`src/rtl/ahbl_pkg.sv`:
```
// Shared AHB-Lite encodings used by the bus masters and slaves of this codebase.
package ahbl_pkg;

    localparam logic [1:0] HTRANS_IDLE   = 2'b00;
    localparam logic [1:0] HTRANS_BUSY   = 2'b01;
    localparam logic [1:0] HTRANS_NONSEQ = 2'b10;
    localparam logic [1:0] HTRANS_SEQ    = 2'b11;

    localparam logic [2:0] HSIZE_BYTE = 3'b000;
    localparam logic [2:0] HSIZE_HALF = 3'b001;
    localparam logic [2:0] HSIZE_WORD = 3'b010;

    localparam logic [2:0] HBURST_SINGLE = 3'b000;

    // Data access, privileged, non-bufferable, non-cacheable.
    localparam logic [3:0] HPROT_DEFAULT = 4'b0011;

endpackage

```
`src/rtl/ahbl_master_bridge.sv`:
```
// Valid/ready request stream to single AHB-Lite transfers, one response per request.
// Optional feature macro: AHBL_MASTER_BRIDGE_PIPELINE_EN (overlap address and data phases).
module ahbl_master_bridge
    import ahbl_pkg::*;
#(
    parameter int W_ADDR = 32,
    parameter int W_DATA = 32
) (
    input  logic              clk,
    input  logic              rst_n,
    input  logic              req_valid,
    output logic              req_ready,
    input  logic [W_ADDR-1:0] req_addr,
    input  logic              req_write,
    input  logic [2:0]        req_size,
    input  logic [W_DATA-1:0] req_wdata,
    output logic              rsp_valid,
    output logic [W_DATA-1:0] rsp_rdata,
    output logic              rsp_err,
    output logic [W_ADDR-1:0] ahblm_haddr,
    output logic              ahblm_hwrite,
    output logic [1:0]        ahblm_htrans,
    output logic [2:0]        ahblm_hsize,
    output logic [2:0]        ahblm_hburst,
    output logic [3:0]        ahblm_hprot,
    output logic              ahblm_hmastlock,
    output logic [W_DATA-1:0] ahblm_hwdata,
    input  logic              ahblm_hready,
    input  logic              ahblm_hresp,
    input  logic [W_DATA-1:0] ahblm_hrdata
);

    logic              aph_valid_r;
    logic [W_ADDR-1:0] aph_addr_r;
    logic              aph_write_r;
    logic [2:0]        aph_size_r;
    logic [W_DATA-1:0] aph_wdata_r;

    logic              dph_valid_r;
    logic              dph_write_r;
    logic [W_DATA-1:0] dph_wdata_r;

    logic              err_first_s;
    logic              req_ready_s;
    logic              accept_s;

    // First cycle of a two-cycle ERROR: the pending address phase must be shown as IDLE.
    assign err_first_s = dph_valid_r & ahblm_hresp & ~ahblm_hready;
    assign accept_s    = req_valid & req_ready_s;

    // Request acceptance: overlapped with the data phase only when pipelining is built in.
    always_comb begin
        req_ready_s = 1'b0;
`ifdef AHBL_MASTER_BRIDGE_PIPELINE_EN
        if (!aph_valid_r) begin
            req_ready_s = 1'b1;
        end else begin
            req_ready_s = ahblm_hready & ~err_first_s;
        end
`else
        if (!aph_valid_r && !dph_valid_r) begin
            req_ready_s = 1'b1;
        end else begin
            req_ready_s = 1'b0;
        end
`endif
    end

    // Address-phase register: loads on accept, empties once the bus samples it.
    always_ff @(posedge clk or negedge rst_n) begin
        if (!rst_n) begin
            aph_valid_r <= 1'b0;
            aph_addr_r  <= '0;
            aph_write_r <= 1'b0;
            aph_size_r  <= 3'b000;
            aph_wdata_r <= '0;
        end else if (accept_s) begin
            aph_valid_r <= 1'b1;
            aph_addr_r  <= req_addr;
            aph_write_r <= req_write;
            aph_size_r  <= req_size;
            aph_wdata_r <= req_wdata;
        end else if (ahblm_hready) begin
            aph_valid_r <= 1'b0;
        end
    end

    // Data-phase register: advances only on hready so wait states hold everything.
    always_ff @(posedge clk or negedge rst_n) begin
        if (!rst_n) begin
            dph_valid_r <= 1'b0;
            dph_write_r <= 1'b0;
            dph_wdata_r <= '0;
        end else if (ahblm_hready) begin
            dph_valid_r <= aph_valid_r;
            dph_write_r <= aph_write_r;
            dph_wdata_r <= aph_wdata_r;
        end
    end

    // Transfer type: the held transfer reappears as NONSEQ in the second error cycle.
    always_comb begin
        ahblm_htrans = HTRANS_IDLE;
        if (aph_valid_r && !err_first_s) begin
            ahblm_htrans = HTRANS_NONSEQ;
        end else begin
            ahblm_htrans = HTRANS_IDLE;
        end
    end

    // Response is taken straight from the completing data phase; no backpressure.
    always_comb begin
        rsp_valid = 1'b0;
        rsp_err   = 1'b0;
        rsp_rdata = '0;
        if (dph_valid_r && ahblm_hready) begin
            rsp_valid = 1'b1;
            rsp_err   = ahblm_hresp;
            if (!dph_write_r) begin
                rsp_rdata = ahblm_hrdata;
            end else begin
                rsp_rdata = '0;
            end
        end else begin
            rsp_valid = 1'b0;
            rsp_err   = 1'b0;
            rsp_rdata = '0;
        end
    end

    assign req_ready       = req_ready_s;
    assign ahblm_haddr     = aph_addr_r;
    assign ahblm_hwrite    = aph_write_r;
    assign ahblm_hsize     = aph_size_r;
    assign ahblm_hburst    = HBURST_SINGLE;
    assign ahblm_hprot     = HPROT_DEFAULT;
    assign ahblm_hmastlock = 1'b0;
    assign ahblm_hwdata    = dph_wdata_r;

endmodule

```
`config.mk`:
```
export PLATFORM = asap7
export DESIGN_NAME = ahbl_master_bridge
export DESIGN_NICKNAME = d
export VERILOG_FILES = /design/src/rtl/ahbl_pkg.sv /design/src/rtl/ahbl_master_bridge.sv
export SDC_FILE = /design/constraint.sdc
export NUM_CORES = 1
export LEC_CHECK = 0
export BUFFER_PORTS_ARGS = -buffer_cell BUFx2_ASAP7_75t_R
export CAP_MARGIN = 10
export CORE_MARGIN = 1.2
export CORE_UTILIZATION = 50
export CORNER = BC
export DETAILED_ROUTE_END_ITERATION = 16
export PLACE_DENSITY = 0.91
export SETUP_SLACK_MARGIN = 20.0
export SYNTH_ARGS = -nofsm -noshare
export SYNTH_HDL_FRONTEND = slang
export SYNTH_SLANG_ARGS = --single-unit
```
`constraint.sdc`:
```
# times in ps, capacitances in fF
create_clock -name clk -period 151 [get_ports clk]
set_input_delay 22.65 -clock clk [delete_from_list [all_inputs] [get_ports clk]]
set_output_delay 22.65 -clock clk [all_outputs]
set_load 0.5 [all_outputs]
```
`asap7_excerpts/config.mk`:
```
# Excerpt of asap7/config.mk
# The design's config.mk overrides what is set with ?=.
export DONT_USE_CELLS          = *x1p*_ASAP7* *xp*_ASAP7*
export DONT_USE_CELLS          += SDF* ICG*
export PLACE_DENSITY ?= 0.60
export MIN_ROUTING_LAYER       ?= M2
export MIN_CLK_ROUTING_LAYER   ?= M4
export MAX_ROUTING_LAYER       ?= M7
```
`asap7_excerpts/tech.lef`:
```
# Excerpt of asap7/lef/asap7_tech_1x_201209.lef
LAYER M2
  TYPE ROUTING ;
  DIRECTION HORIZONTAL ;
  WIDTH 0.018 ;
  PITCH 0.045 0.036 ;
END M2
LAYER M3
  TYPE ROUTING ;
  DIRECTION VERTICAL ;
  PITCH 0.036 ;
  WIDTH 0.018 ;
END M3
LAYER M4
  TYPE ROUTING ;
  DIRECTION HORIZONTAL ;
  PITCH 0.048 ;
  WIDTH 0.024 ;
END M4
LAYER M5
  TYPE ROUTING ;
  DIRECTION VERTICAL ;
  PITCH 0.048 ;
  WIDTH 0.024 ;
END M5
LAYER M6
  TYPE ROUTING ;
  DIRECTION HORIZONTAL ;
  PITCH 0.064 ;
  WIDTH 0.032 ;
END M6
LAYER M7
  TYPE ROUTING ;
  DIRECTION VERTICAL ;
  PITCH 0.064 ;
  WIDTH 0.032 ;
  TYPE ROUTING ;
  DIRECTION VERTICAL ;
END M7
# Excerpt of asap7/lef/asap7sc7p5t_28_R_1x_220121a.lef
SITE asap7sc7p5t
  CLASS CORE ;
  SIZE 0.054 BY 0.270 ;
END asap7sc7p5t
```
`asap7_excerpts/setRC.tcl`:
```
# Excerpt of asap7/setRC.tcl
# Resistance in kohm and capacitance in fF, per um of wire. Final timing uses extracted values instead.
set_layer_rc -layer M2 -resistance 4.62311E-02 -capacitance 1.84542E-01
set_layer_rc -layer M3 -resistance 3.63251E-02 -capacitance 1.53955E-01
set_layer_rc -layer M4 -resistance 2.03083E-02 -capacitance 1.89434E-01
set_layer_rc -layer M5 -resistance 1.93005E-02 -capacitance 1.71593E-01
set_layer_rc -layer M6 -resistance 1.18619E-02 -capacitance 1.76146E-01
set_layer_rc -layer M7 -resistance 1.25311E-02 -capacitance 1.47030E-01
set_wire_rc -signal -resistance 3.23151E-02 -capacitance 1.73323E-01
set_wire_rc -clock -resistance 5.13971E-02 -capacitance 1.44549E-01
```
`asap7_excerpts/cells.lib`:
```
/* Excerpt of the cell library that the flow read, with its values unchanged. It holds, for a
   selection of cell families, the type with the most total area after synthesis of run 1. It also
   covers part of the worst setup path after layout of run 1. Delay tables are given for some arcs
   of that path, cut to the rows and columns near its slews and loads. The other tables are samples,
   cut to their first index points. All files have the units and conditions of the first. Everything
   else is left out. */
/* asap7/lib/NLDM/asap7sc7p5t_AO_RVT_FF_nldm_211120.lib.gz */
library (asap7sc7p5t_AO_RVT_FF_nldm_211120) {
  delay_model : table_lookup;
  capacitive_load_unit (1,ff);
  leakage_power_unit : "1pW";
  time_unit : "1ps";
  voltage_unit : "1V";
  nom_temperature : 0;
  nom_voltage : 0.77;
  operating_conditions (PVT_0P77V_0C) {
    process : 1;
    temperature : 0;
    voltage : 0.77;
  }
  cell (AO21x1_ASAP7_75t_R) {
    area : 0.08748;
    leakage_power () {
      value : 82.0151;
    }
    pin (Y) {
      direction : output;
      function : "(A1 * A2) + (B)";
    }
    pin (A1) {
      direction : input;
      capacitance : 0.620008;
    }
    pin (A2) {
      direction : input;
      capacitance : 0.634173;
    }
    pin (B) {
      direction : input;
      capacitance : 0.634463;
    }
  }
}
/* asap7/lib/NLDM/asap7sc7p5t_INVBUF_RVT_FF_nldm_220122.lib.gz */
library (asap7sc7p5t_INVBUF_RVT_FF_nldm_211120) {
  lu_table_template (delay_template_7x7_x1) {
    variable_1 : input_net_transition;
    variable_2 : total_output_net_capacitance;
  }
  cell (BUFx3_ASAP7_75t_R) {
    area : 0.08748;
    pin (Y) {
      direction : output;
      function : "A";
      timing () {
        related_pin : "A";
        timing_sense : positive_unate;
        timing_type : combinational;
        cell_rise (delay_template_7x7_x1) {
          index_1 ("10, 20");
          index_2 ("1.44, 2.88, 5.76");
          values ( \
            "13.1278, 14.7776, 17.6644", \
            "15.8255, 17.495, 20.3944" \
          );
        }
      }
    }
    pin (A) {
      direction : input;
      capacitance : 0.693513;
    }
  }
  cell (BUFx6f_ASAP7_75t_R) {
    area : 0.1458;
    pin (Y) {
      direction : output;
      function : "A";
      timing () {
        related_pin : "A";
        timing_sense : positive_unate;
        timing_type : combinational;
        cell_fall (delay_template_7x7_x1) {
          index_1 ("20, 40");
          index_2 ("5.76, 11.52, 23.04");
          values ( \
            "18.0847, 20.795, 25.6444", \
            "22.59, 25.426, 30.38" \
          );
        }
      }
    }
    pin (A) {
      direction : input;
      capacitance : 1.33316;
    }
  }
  cell (INVx8_ASAP7_75t_R) {
    area : 0.1458;
    pin (Y) {
      direction : output;
      function : "!A";
      timing () {
        related_pin : "A";
        timing_sense : negative_unate;
        timing_type : combinational;
        cell_rise (delay_template_7x7_x1) {
          index_1 ("5, 10, 20");
          index_2 ("5.76, 11.52, 23.04");
          values ( \
            "5.28048, 7.30787, 11.3043", \
            "6.68606, 8.97572, 12.9183", \
            "8.6711, 11.6708, 16.4188" \
          );
        }
      }
    }
    pin (A) {
      direction : input;
      capacitance : 5.12139;
    }
  }
}
/* asap7/lib/NLDM/asap7sc7p5t_SIMPLE_RVT_FF_nldm_211120.lib.gz */
library (asap7sc7p5t_SIMPLE_RVT_FF_nldm_250407) {
  lu_table_template (delay_template_7x7) {
    variable_1 : input_net_transition;
    variable_2 : total_output_net_capacitance;
  }
  cell (AND4x1_ASAP7_75t_R) {
    area : 0.10206;
    cell_leakage_power : 60.849;
    leakage_power () {
      value : 60.849;
    }
    pin (Y) {
      direction : output;
      function : "(A * B * C * D)";
      timing () {
        related_pin : "D";
        timing_sense : positive_unate;
        timing_type : combinational;
        cell_rise (delay_template_7x7) {
          index_1 ("10, 20");
          index_2 ("1.44, 2.88");
          values ( \
            "25.022, 29.858", \
            "26.0617, 30.894" \
          );
        }
      }
    }
    pin (A) {
      direction : input;
      capacitance : 0.65759;
    }
    pin (B) {
      direction : input;
      capacitance : 0.613859;
    }
    pin (C) {
      direction : input;
      capacitance : 0.612111;
    }
    pin (D) {
      direction : input;
      capacitance : 0.630056;
    }
  }
}
/* asap7/lib/NLDM/asap7sc7p5t_SEQ_RVT_FF_nldm_220123.lib */
library (asap7sc7p5t_SEQ_RVT_FF_nldm_220123) {
  lu_table_template (delay_template_7x7) {
    variable_1 : input_net_transition;
    variable_2 : total_output_net_capacitance;
  }
  power_lut_template (passive_power_template_7x1) {
    variable_1 : input_transition_time;
  }
  cell (DFFASRHQNx1_ASAP7_75t_R) {
    area : 0.37908;
    leakage_power () {
      value : 190.671;
    }
    pin (QN) {
      direction : output;
      function : "IQN";
      timing () {
        related_pin : "CLK";
        timing_sense : non_unate;
        timing_type : rising_edge;
        cell_fall (delay_template_7x7) {
          index_1 ("20, 40");
          index_2 ("1.44, 2.88");
          values ( \
            "44.7739, 51.0991", \
            "48.9207, 55.2367" \
          );
        }
      }
    }
    pin (CLK) {
      direction : input;
      capacitance : 0.503152;
      internal_power () {
        when : "(!D * !RESETN * !SETN * !QN)";
        rise_power (passive_power_template_7x1) {
          index_1 ("5, 10, 20");
          values ( \
            "0.3345, 0.32966, 0.324972" \
          );
        }
      }
    }
    pin (D) {
      direction : input;
      capacitance : 0.623429;
    }
    pin (RESETN) {
      direction : input;
      capacitance : 0.802909;
    }
    pin (SETN) {
      direction : input;
      capacitance : 1.16446;
    }
    ff (IQN,IQNN) {
      clear : "!SETN";
      clocked_on : "CLK";
      next_state : "!D";
      preset : "!RESETN";
    }
  }
}
```
# After elaboration in Yosys (flattened, before gate mapping)
# Cells that the tools add are included.
# classes
reduce_logical,7
mux,8
bitwise,4
# ops
operator,n
two-way mux 32 bit,2
two-way mux 1 bit,5
bitwise AND 1 bit,3
logical AND 1 bit,3
logical NOT 1 bit,3
two-way mux 2 bit,1
nonzero test 2 bit,1
NOT 1 bit,1
# totals
elab_cells,27
in_bits,105
out_inout_bits,113
reg_bits,103

# Longest topological paths before layout
# Gate-level depths: netlist of run 1.
# depth
ltp_word,5
depth_mapped,5
mapped_depth_nobuf,2

# Least setup slack after synthesis of run 1
# OpenSTA, ideal clock, no wires.
# synth_path
path_kind,register to output
from,register dph_valid_r
to,output rsp_rdata[10]
slack_ps,14.5
required_ps,128.4
arrival_ps,113.9
n_path_buf,2
path_stages_with_launch,5
cell_sequence,DFFASRHQNx1 > BUFx6f > INVx2 > BUFx2 > AND4x1
# synth_between
elab_chain_len,2
# synth_lines
element,line,text
start: declaration,ahbl_master_bridge.sv:39,logic dph_valid_r;
start signal: assignment,ahbl_master_bridge.sv:95,dph_valid_r <= aph_valid_r;
logical AND 1 bit,ahbl_master_bridge.sv:116,if (dph_valid_r && ahblm_hready) begin
two-way mux 32 bit,ahbl_master_bridge.sv:116,
end: declaration,ahbl_master_bridge.sv:18,"output logic [W_DATA-1:0] rsp_rdata,"
# Every way passes these cells.

# Final worst setup path of run 1
# layout_path
from,register dph_valid_r
to,output rsp_rdata[16]
# Same word-level chain as after synthesis.

# The excerpt's cells in the synthesized netlist of run 1
# synth_cell_usage
cell,n,total_area_um2
DFFASRHQNx1,103,39.045
AND4x1,100,10.206
AO21x1,54,4.724
BUFx6f,5,0.729
BUFx3,5,0.437
types not in the excerpt (15),240,16.825
total,507,71.967

# Slew, load and delay along the final worst setup path of run 1
# With extracted wires. A load is pins plus wire; the timer also models wire resistance, so a delay can differ from the table's value at that load.
# layout_path_start
path_kind,register to output
launch_clock_arrival_ps,50.3
# layout_arcs
cell,pins,edge_in_out,input_wire_delay_ps,in_slew_ps,load_fF,cell_delay_ps
DFFASRHQNx1,CLK to QN,rise to fall,0.0,22.9,2.36,49.4
BUFx6f,A to Y,fall to fall,0.2,24.6,13.67,22.2
INVx8,A to Y,fall to rise,1.5,17.0,8.03,8.8
AND4x1,D to Y,rise to rise,1.0,12.1,1.77,26.2
BUFx3,A to Y,rise to rise,0.4,17.3,0.82,14.4
# layout_capture
arrival_ps,174.4
required_ps,128.3
slack_ps,-46.1

==> impl_summary.md, run 1 <==
Worst setup path
The worst register-to-register path ends at aph_wdata_r[26]. The worst stage delay on the critical path is 49 ps. Walking the worst path, the cells encountered are BUFx6f -> INVx8 -> AND4x1 -> BUFx3. The count of cell instances traversed by the critical path is 4. The startpoint identified for the worst register-to-register timing path is dph_valid_r. Together, buffers and inverters on the worst path number 3. For this design, the slowest cell found on the critical path is DFFASRHQNx1.

Data arrives at the worst endpoint at 174 ps. The critical path class is flip-flop to output pin. Across all register-to-register paths, the minimum setup slack is -37 ps. The worst register-to-register path has a depth of 8.

The most critical setup path has its startpoint at dph_valid_r. The maximum fanout along the worst path is 9. The worst setup path is captured at an output pin. Among cell families on the critical path, the largest total delay comes from flip-flops. The worst setup path endpoint is rsp_rdata[16]. The startpoint type of the worst setup path is a flip-flop. The endpoint required time on the critical path is 128 ps.

CTS
The longest clock path from root to sink contains 2 buffers. The clock insertion delay at the later pin of the skew report is 50 ps. The H-tree was split into 3 levels. The register clock-pin slew on the reported worst setup and hold paths is 23 ps.

The clock tree root driver cell is BUFx4. TritonCTS built the clock tree. The number of buffers created by CTS is 9.

The clock drives 103 sinks.

Detailed routing
After detailed routing, the M3 layer carries 1210 um of wire. Dividing the detail-routed via count by the number of cells gives 6.75. The M2 wire length is 668 um. The first detailed-routing pass took 4 iterations. The total via count in the routed design is 7084. The routed wire length is 2400 um. The DRC violation total after the first TritonRoute iteration is 160. The M4 wire length is 356 um. The detail route stage leaves a number of antenna-violating nets equal to 0. In the routed design, unresolved DRC markers number 0. After detailed routing, the average wire length per cell comes to 2.29 um. Routed signal wires occupy layers up through M5.

Place
The estimated wirelength of the detail-placed design is 1340 um. Summing all placed instances gives a cell area of 92.8 um^2. At the end of routability-driven placement, the weighted congestion stood at 0.551. The count of input and output buffers is 208.

Finish
In the layout the commonest cells are 200 x BUFx2, 143 x BUFx3, 105 x TIEHIx1. The area of all placed cells without fillers is 112 um^2. The utilization after layout is 81.0%.

In the final layout, the share of cells above drive strength 1 is 47.4%. The leading cell type in the layout, fill and taps excluded is BUFx2. The final-layout fill cell count is 495. Relative to the synthesized area, the layout overhead comes to 55.9%. The number of antenna diodes in the final layout is 0. The final layout net count is 1065.

Synth
Synthesis produced 507 cells. The synthesized area divided by synthesized cell count is 0.142 um^2. The number of register bits inferred by synthesis is 103.

The commonest register cell after synthesis is DFFASRHQNx1. The part of the Yosys area used for sequential elements is 54.3%. The async set-or-reset flop fraction in the synthesized netlist is 100%. The distinct cell type count after synthesis is 20. The synthesized netlist occupies a cell area of 72.0 um^2. The count of warnings emitted by yosys is 1.

Floorplan
The area enclosed by the die boundary is 207 um^2. For this configuration, the core starts out at a cell density of 51.9%. The I/O pin count is 218.

The floorplan die height is 14.4 um. The die is 14.4 um wide. The initialized floorplan defines 43 standard-cell rows. In this run the standard cell core region covers 139 um^2.

Timing
The tightest hold path in the finished design has a slack of 2.06 ps. The post-route minimum period is 197 ps. Setup violations remaining at the end of the flow were counted as 104. For the pin with the worst max-slew slack, the measured transition is 77.8 ps. The relative max-transition margin is 75.7%. The least setup slack across all paths after layout is -46.1 ps.

The final cycle utilization of the critical path is 131%. Setup repair after global routing could not meet its margin everywhere. The final setup skew is 3.80 ps.

The final number of hold-violating endpoints is 0. The number of slew-limit violations in the final report is 0. The total negative slack for setup checks is -3318 ps. Derived from the worst setup path, the maximum achievable clock frequency is 5.07 GHz.

Outcome
The final reports fail on setup timing. The flow ran to the end, but the final reports show violations.

Global route
The via count of the first global-routing pass is 6629. Global routing finished with a remaining overflow of 0. The first global-routing pass estimated 3560 um of wire.

The largest net degree at the start of global routing is 51. The overall routing resource usage is 13.5%.

Power and ir drop
The total power is 4290 uW. Summed over all cells, the static leakage comes to 0.0589 uW. VDD sags by at most 15.8 mV. The power per standard cell area is 38200 nW/um^2.

Flow run
The count of maximum capacitance violations is 0.

Hold path
The cell depth of the worst hold path is 3. The type of the most critical hold path is input port to flip-flop.
synth_stat cells (2+ instances only):
master       number  share of area [%]
AO21x1           54                6.6
BUFx6f            5                1.0
INVx1           101                6.1
AO21x2           14                2.0
BUFx2            45                4.6
BUFx3             5               0.61
AND2x2            2               0.24
NAND2x1          34                4.1
DFFASRHQNx1     103                 54
BUFx4f            2               0.32
AND4x1          100                 14
OA21x2           34                4.8
per-layer routing:
| metal | vias up | GRT usage (%) |
|---|---|---|
| M3 | 787 | 28.6 |
| M7 | - | 0 |
| M1 | 2463 | - |
| M4 | 156 | 4.64 |
| M6 | 0 | 0 |
| M2 | 3678 | 27.2 |
| M5 | 0 | 5.71 |
worst min-delay path by stage:
| stage | startpoint | endpoint | slack (ps) |
|---|---|---|---|
| after CTS | ahblm_hready | aph_valid_r | 0.8 |
| after global placement | rst_n | ahblm_hwdata[19] | 27 |
| after global routing | ahblm_hready | aph_valid_r | 0.9 |
| final | ahblm_hready | aph_valid_r | 2 |
| after detailed placement | rst_n | ahblm_hwdata[19] | 27 |
| after floorplan | rst_n | ahblm_haddr[0] | 6 |
kinds of logic (layout without fill, tap and decap cells):
| kind of cell | count (synthesis) | count (layout) | synth area share, % |
|---|---|---|---|
| buf+inv | 159 | 504 | 12.7 |
| other cells | 2 | 112 | 0.122 |
| simple gates | 139 | 141 | 19.2 |
| compound gates | 104 | 104 | 13.7 |
| flops | 103 | 103 | 54.3 |
final cells by class:
type / instances / area [um^2] / area share [%]
Inverter: 102 / 4.56 / 4.07
Tap cell: 86 / 2.51 / 2.24
Multi-Input combinational cell: 245 / 24.4 / 21.7
Clock buffer: 12 / 1.40 / 1.25
Tie cell: 112 / 4.90 / 4.37
Sequential cell: 103 / 39.0 / 34.8
Timing Repair Buffer: 385 / 34.9 / 31.1
Timing Repair inverter: 2 / 0.233 / 0.208
Clock inverter: 3 / 0.306 / 0.273
registers in the layout, summed over array words and instances, names as in the netlist:
name	flops
ahblm_hsize	3
ahblm_hwrite	1
dph_write_r	1
aph_wdata_r	32
dph_valid_r	1
aph_valid_r	1
ahblm_hwdata	32
ahblm_haddr	32
where the power goes:
part / internal (uW) / switching [uW]
clock network: 243 / 359
registers: 1440 / 177
logic: 1220 / 851
worst reg2reg max path, delay by kind of cell, from the launching register on:
family,cells,stage delay [ps]
compound gates,1,13
simple gates,1,21
buf+inv,6,92
flops,1,49
stage by stage:
stage	cells	setup slack, ps
6_report	1050	-46.1
2_1_floorplan	617	16.1
3_3_place_gp	875	0.549
4_1_cts	1030	-39.2
3_5_place_dp	875	-2.37
5_1_grt	1050	-49.6
timing repair:
item | in CTS | in global routing
setup buffers | 48 | 19
gates cloned | 21 | 1
hold buffers | 71 | 0
hold endpoints to repair | 77 | 0
endpoints found under the setup margin | 174 | 174
resized for setup | 140 | 13
pin swaps | 39 | 22
No activity file was read; power rests on OpenSTA's default activity.
==> inputs of run 2 (changes only) <==
--- a/config.mk
+++ b/config.mk
@@ -12,6 +12,7 @@
 export CORNER = BC
 export DETAILED_ROUTE_END_ITERATION = 16
 export PLACE_DENSITY = 0.91
+export REMOVE_ABC_BUFFERS = 1
 export SETUP_SLACK_MARGIN = 20.0
 export SYNTH_ARGS = -nofsm -noshare
 export SYNTH_HDL_FRONTEND = slang
==> run 2 against run 1 <==
The flow still finishes with violations (setup timing). Flip-flop and latch count unchanged. Utilization fell by 1.3 points. Wire length decreased by 11%. Maximum frequency rose by 0.42%. Critical path depth stayed put. Non-clock buffer count increased by 12. Critical path type unchanged.
==> impl_summary.md, run 2 (synthesized netlist as in run 1, its figures left out) <==
Outcome
The flow ran to the end, but the final reports show violations. The final reports fail on setup timing.

Place
In this run the tool buffered the top-level ports with 208 buffer cells. Before CTS, the worst setup slack after placement is 4.20 ps. The estimated wirelength of the detail-placed design is 1340 um. The number of placed instances, taps included, is 886. The cell area after placement is 93.5 um^2.

At the end of routability-driven placement, the weighted congestion stood at 0.552.

Detailed routing
The count of nets left with antenna violations once routing finished came out at 0. The highest metal layer carrying signal wires in the routed design is M5. In this run, the number of DRC markers left after iteration 0 of detailed routing was 218. The M2 wire length is 678 um. Before antenna repair, the detailed router went through 4 iterations. The routed layout has 6842 vias. The DRC violations left is 0.

Wire segments on M3 add up to 1030 um in the final route. The post-detailed-route via-to-cell ratio is 6.47. The routed design has 2140 um of wire.

Dividing the detail-routed wire length by the instance count gives 2.02 um. The M4 wire length is 338 um.

Worst setup path
The endpoint required time on the critical path is 128 ps. The family with the most delay on the worst path is flip-flops. The critical path class is flip-flop to output pin. The endpoint identified for the worst register-to-register timing path is aph_wdata_r[8]. The worst setup path is captured at an output pin. Across all register-to-register paths, the minimum setup slack is -30 ps. In this run the worst path has a maximum fanout of 16. The standard cell with the maximum stage delay on the critical path is DFFASRHQNx1. The startpoint identified for the worst register-to-register timing path is dph_valid_r. Traced cell by cell, the critical path runs through BUFx6f -> BUFx6f -> AND2x2 -> BUFx2. The worst register-to-register path has a depth of 7. The arrival time reported for the critical path endpoint is 174 ps. Together, buffers and inverters on the worst path number 3. Counting stages on the worst path, the most repeated cell is BUFx6f. The worst setup path is launched from a flip-flop. The worst stage delay on the critical path is 51 ps.

Finish
The count of placed standard cells in the final layout, fillers left out is 1058. Of the cells placed in the final design, the portion with a size suffix greater than 1 is 47.9%. Cells fill 79.7% of the core in the end. The storage element area is 39.0 um^2. The layout-stage area growth over the synthesis result is 53.4%. After filler insertion, the fill cell instance count of the layout stands at 566. The area occupied by multi-input gates is 23.7 um^2. In the final design database the tool counted 1073 nets. With fillers left out, the area of the finished cells amounts to 110 um^2. 0 antenna diodes ended up in the layout.

Leaving out fill and tap cells, the most frequent cell in the layout is BUFx2. In the layout the commonest cells are 211 x BUFx2, 154 x BUFx3, 105 x TIEHIx1.

Hold path
The type of the most critical hold path is input port to flip-flop. For hold timing, the worst endpoint is ahblm_haddr[18]. The worst hold path begins at req_addr[18]. Counting instances, the worst hold path has a depth of 4.

Floorplan
After floorplanning, the core was sized to cover 139 um^2. The floorplan die height is 14.4 um. The die is 14.4 um wide. The die covers 207 um^2. For this configuration, the core starts out at a cell density of 51.9%. After floorplanning, the core was divided into 43 placement rows.

218 I/O pins were placed.

Timing
The least setup slack across all paths after layout is -45.2 ps. The highest clock rate is 5.10 GHz. The final number of hold-violating endpoints came to 0. The final cycle utilization of the critical path is 130%. The number of slew-limit violations in the final report is 0. The final setup skew is 2.58 ps. Setup repair after global routing could not meet its margin everywhere.

Counting I/O delays and the setup requirement, the final critical path takes 196 ps. Headroom to the max-slew limit came out at 74.2%. The worst-margin pin slew is 82.5 ps.

Setup violations remaining at the end of the flow were counted as 105.

Global route
The largest net degree at the start of global routing is 35. The total congestion overflow after global routing is 0. The via count of the first global-routing pass is 6069. For this run, the total global-route usage over all layers was measured as 11.8%.

The first global-routing pass estimated 3150 um of wire.

CTS
The register clock-pin slew on the reported worst setup and hold paths is 21 ps. The H-tree generated during clock tree synthesis spans 3 levels. The clock tree from TritonCTS is built.

The tree is rooted in a BUFx4. The tree built by TritonCTS fans out to 103 sinks. Clock tree synthesis inserted a total of 9 buffers.

The longest clock path from root to sink contains 2 buffers. The clock insertion delay at the later pin of the skew report is 48 ps.

Power and ir drop
The maximum ir drop on the vdd rail is 14.5 mV. The static leakage is 0.0568 uW. For this design the ratio of total power to cell area is 37700 nW/um^2.

Flow run
The count of maximum capacitance violations is 0.
-- run 2: changes by cell type in the layout (fill, tap and decap cells not counted), moves of 2 or more --
cell / change
BUFx2: +11
BUFx3: +11
BUFx12f: -5
INVx5: -3
BUFx16f: -2
BUFx6f: +2
INVx2: +2
INVx8: -2
NAND3x2: -2
-- run 2: repair_timing --
action | 4_1_cts | 5_1_grt
endpoints found under the setup margin | 173 | 173
gates resized for setup | 102 | 13
pin swaps | 53 | 3
hold endpoints to repair | 88 | 0
gates cloned | 9 | 1
setup buffers | 42 | 34
hold buffers | 71 | 0
-- run 2: routing by layer --
layer  vias up  GRT usage [%]
M6           0              0
M4         108           5.02
M7           -              0
M3         719           23.5
M1        2477              -
M5           0           4.11
M2        3538           25.5
-- run 2: cell type report --
type | instances | share of cell area, %
sequential | 103 | 35.4
timing repair buffer | 397 | 30.9
inverter | 102 | 4.07
tap | 86 | 2.27
multi-input combinational | 243 | 21.5
tie | 112 | 4.44
clock buffer | 15 | 1.47
-- run 2: how the worst max path moves through the flow --
stage / start / end / slack [ps] / cells past startpoint
6_report: dph_valid_r / req_ready / -45 / 4
3_3_place_gp: dph_valid_r / aph_wdata_r[14] / 7 / 4
5_1_grt: dph_valid_r / rsp_rdata[26] / -52 / 4
3_5_place_dp: aph_valid_r / aph_wdata_r[28] / 4 / 3
2_1_floorplan: dph_valid_r / ahblm_haddr[0] / -203 / 2
4_1_cts: dph_valid_r / rsp_rdata[1] / -45 / 4
-- run 2: tightest hold or removal path: cells and delay by family --
kind,cells,cell delay [ps]
buffers and inverters,2,22
AOI/OAI and AO/OA,1,12
and+or+nand+nor,1,11
-- run 2: power breakdown --
group          internal [uW]  switching, uW  total [uW]
registers               1440            175        1620
clock network            251            314         565
logic                   1180            807        1980
-- run 2: through the flow --
stage	total power, uW	TNS (ps)	hold slack (ps)
final	4170	-3363	6.19
after global routing	4290	-3900	3.33
after CTS	3950	-2047	4.90
after detailed placement	3030	0	38.6
after global placement	3010	0	39.1
after floorplan	2460	-19396	5.75
==> inputs of run 3 (changes only) <==
--- a/config.mk
+++ b/config.mk
@@ -11,7 +11,7 @@
 export CORE_UTILIZATION = 50
 export CORNER = BC
 export DETAILED_ROUTE_END_ITERATION = 16
-export PLACE_DENSITY = 0.91
+export PLACE_DENSITY_LB_ADDON = 0.08
 export REMOVE_ABC_BUFFERS = 1
 export SETUP_SLACK_MARGIN = 20.0
 export SYNTH_ARGS = -nofsm -noshare
==> run 3 against run 2 <==
The flow still finishes with violations (setup timing). Global-route usage is 0.33 points lower. Sequential share of layout area down 0.22 points. Via count decreased by 1.8%. First-iteration DRC count down 2.8%. Utilization grew 0.51 points. Die area is the same. Worst setup slack got worse by 4.0 ps. Critical path type unchanged. Critical endpoint is now rsp_rdata[24].
==> impl_summary.md, run 3 (synthesized netlist as in run 1, its figures left out) <==
CTS
The clock insertion delay at the later pin of the skew report is 49 ps. The number of buffers created by CTS is 9. Clock-pin slew was measured on the worst setup and hold paths at 23 ps. The clock tree root driver cell is BUFx4. The clock net sink count is 103. The clock tree from TritonCTS is built.

The clock passes through at most 2 buffers. CTS built an H-tree with a depth of 3.

Worst setup path
The source of the worst register-to-register timing path is dph_valid_r. The type of destination of the critical path is an output pin. For the worst flop-to-flop path, the logic depth is 8. Data arrives at the worst endpoint at 178 ps. The endpoint required time on the critical path is 128 ps. The register-to-register setup slack is -41 ps. The maximum fanout along the worst path is 12. The startpoint type of the worst setup path is a flip-flop. The critical path class is flip-flop to output pin. The destination of the worst register-to-register timing path is ahblm_haddr[14].

Detailed routing
The DRC violations left is 0. For this block, the initial DRC count from the detailed router was 212. The wire length on M3 is 1040 um. The number of antenna-violating nets in the routed design is 0. Dividing the detail-routed wire length by the instance count gives 1.99 um. The routed wire length is 2110 um. Before antenna repair, the detailed router went through 3 iterations. The post-detailed-route via-to-cell ratio is 6.34. The M2 wire length is 671 um.

The detailed router placed 6716 vias in this run. Wire segments on M4 add up to 283 um in the final route.

Place
During placement, the flow inserted port buffers numbering 208. In this run, placement finished with an instance count of 880. After detailed placement, the total cell area comes to 92.8 um^2. The estimated wirelength of the detail-placed design is 1280 um.

Routability-driven placement finished with a final weighted congestion of 0.545.

Finish
The count of placed standard cells in the final layout, fillers left out is 1060. The final layout net count is 1074. Leaving out fill and tap cells, the most frequent cell in the layout is BUFx2. The library cells used most frequently in the layout, excluding fill and tap cells, are 199 x BUFx2, 164 x BUFx3, 105 x TIEHIx1. Cells with a size suffix above 1 make up 47.9% of the layout. 0 antenna diodes ended up in the layout.

The layout-stage area growth over the synthesis result is 54.4%. The area of all placed cells without fillers is 111 um^2.

Timing
The setup-violating endpoint count in the final report is 105. The relative max-transition margin is 62.0%. The number of slew-limit violations in the final report came to 0. On the final layout, the worst hold slack is 5.06 ps. The highest clock rate is 4.99 GHz. The least setup slack across all paths after layout is -49.3 ps. The final number of hold-violating endpoints is 0.

Setup repair after global routing could not meet its margin everywhere. The final setup skew is 3.28 ps. The worst-margin pin slew is 122 ps. The total negative slack for setup checks is -4125 ps. The final cycle utilization of the critical path is 133%. The post-route minimum period is 200 ps.

Outcome
The checks that failed: setup timing. The run finished, with violations left.

Power and ir drop
The total power is 4170 uW. For this design the static power due to leakage is 0.0575 uW. The power per standard cell area is 37500 nW/um^2. The maximum ir drop on the vdd rail is 16.0 mV.

Floorplan
The floorplan die height is 14.4 um. In this run the core area contains 43 standard-cell rows. The area enclosed by the die boundary is 207 um^2. The x dimension of the die is 14.4 um. The initial utilization of the core area, before any placement, comes to 51.9%.

The area inside the core boundary is 139 um^2. The I/O pin count is 218.

Hold path
The cell depth of the worst hold path is 4. The type of the most critical hold path is input port to flip-flop. The worst hold path begins at req_addr[21]. The capture endpoint of the worst hold path is ahblm_haddr[21].

Global route
Global routing used 11.5% of the available tracks. The via count of the first global-routing pass was 6203. The total overflow left after global routing is 0. Entering global routing, the biggest net connects 75 pins.

The first global-routing pass estimated 3100 um of wire.

Flow run
The count of maximum capacitance violations is 0.
[run 3: cell count changes in the layout (fill, tap and decap cells not counted), moves of 2 or more]
cell,delta
BUFx2,-12
BUFx3,+10
BUFx6f,-7
BUFx4,+4
BUFx10,+2
BUFx12f,+2
INVx3,+2
[run 3: worst max-delay path by stage]
| stage | start | endpoint | slack [ps] | depth (start not counted) |
|---|---|---|---|---|
| final | dph_valid_r | rsp_rdata[24] | -49 | 4 |
| after global routing | dph_valid_r | rsp_rdata[30] | -56 | 4 |
| after CTS | dph_valid_r | rsp_rdata[8] | -49 | 4 |
| after detailed placement | dph_valid_r | ahblm_haddr[13] | 2 | 4 |
| after global placement | dph_valid_r | ahblm_haddr[13] | 3 | 4 |
| after floorplan | dph_valid_r | ahblm_haddr[0] | -203 | 2 |
[run 3: metal layers]
metal	up-vias	track usage, %	share of wire [%]
M4	124	4.64	13
M3	595	23.0	49
M5	0	4.45	5.6
M2	3516	24.3	32
M1	2481	-	-
M7	-	0	0
M6	0	0	0
[run 3: cell type report]
| type | count | area (um^2) |
|---|---|---|
| inverter | 102 | 4.48 |
| timing repair buffer | 397 | 34.5 |
| sequential | 103 | 39.0 |
| clock inverter | 4 | 0.335 |
| tie | 112 | 4.90 |
| clock buffer | 12 | 1.30 |
| tap | 86 | 2.51 |
| fill | 610 | 27.4 |
| multi-input combinational | 244 | 24.1 |
[run 3: what timing repair did]
item | CTS | global route
pin swaps | 61 | 6
resized for setup | 117 | 17
hold buffers | 72 | 0
cloned | 10 | 6
setup endpoints to repair | 174 | 174
setup buffers | 47 | 29
endpoints found under the hold margin | 135 | 0
[run 3: where the power goes]
group	internal (uW)	switching, uW	leakage, uW	total [uW]
Sequential	1440	174	0.0119	1620
Clock	222	350	0.00124	572
Combinational	1190	798	0.0443	1980
[run 3: critical path: stages, from the launching register on]
cell and delay [ps]:
DFFASRHQNx1 52, INVx2 18, BUFx6f 19, AND4x1 24, BUFx3 13
[run 3: through the flow]
step / setup WS, ps / util, %
finish: -49.3 / 80.2
global route: -56.0 / 80.2
CTS: -48.6 / 77.6
detailed placement: 2.10 / 67.0
global placement: 3.25 / 67.0
floorplan: -203 / -
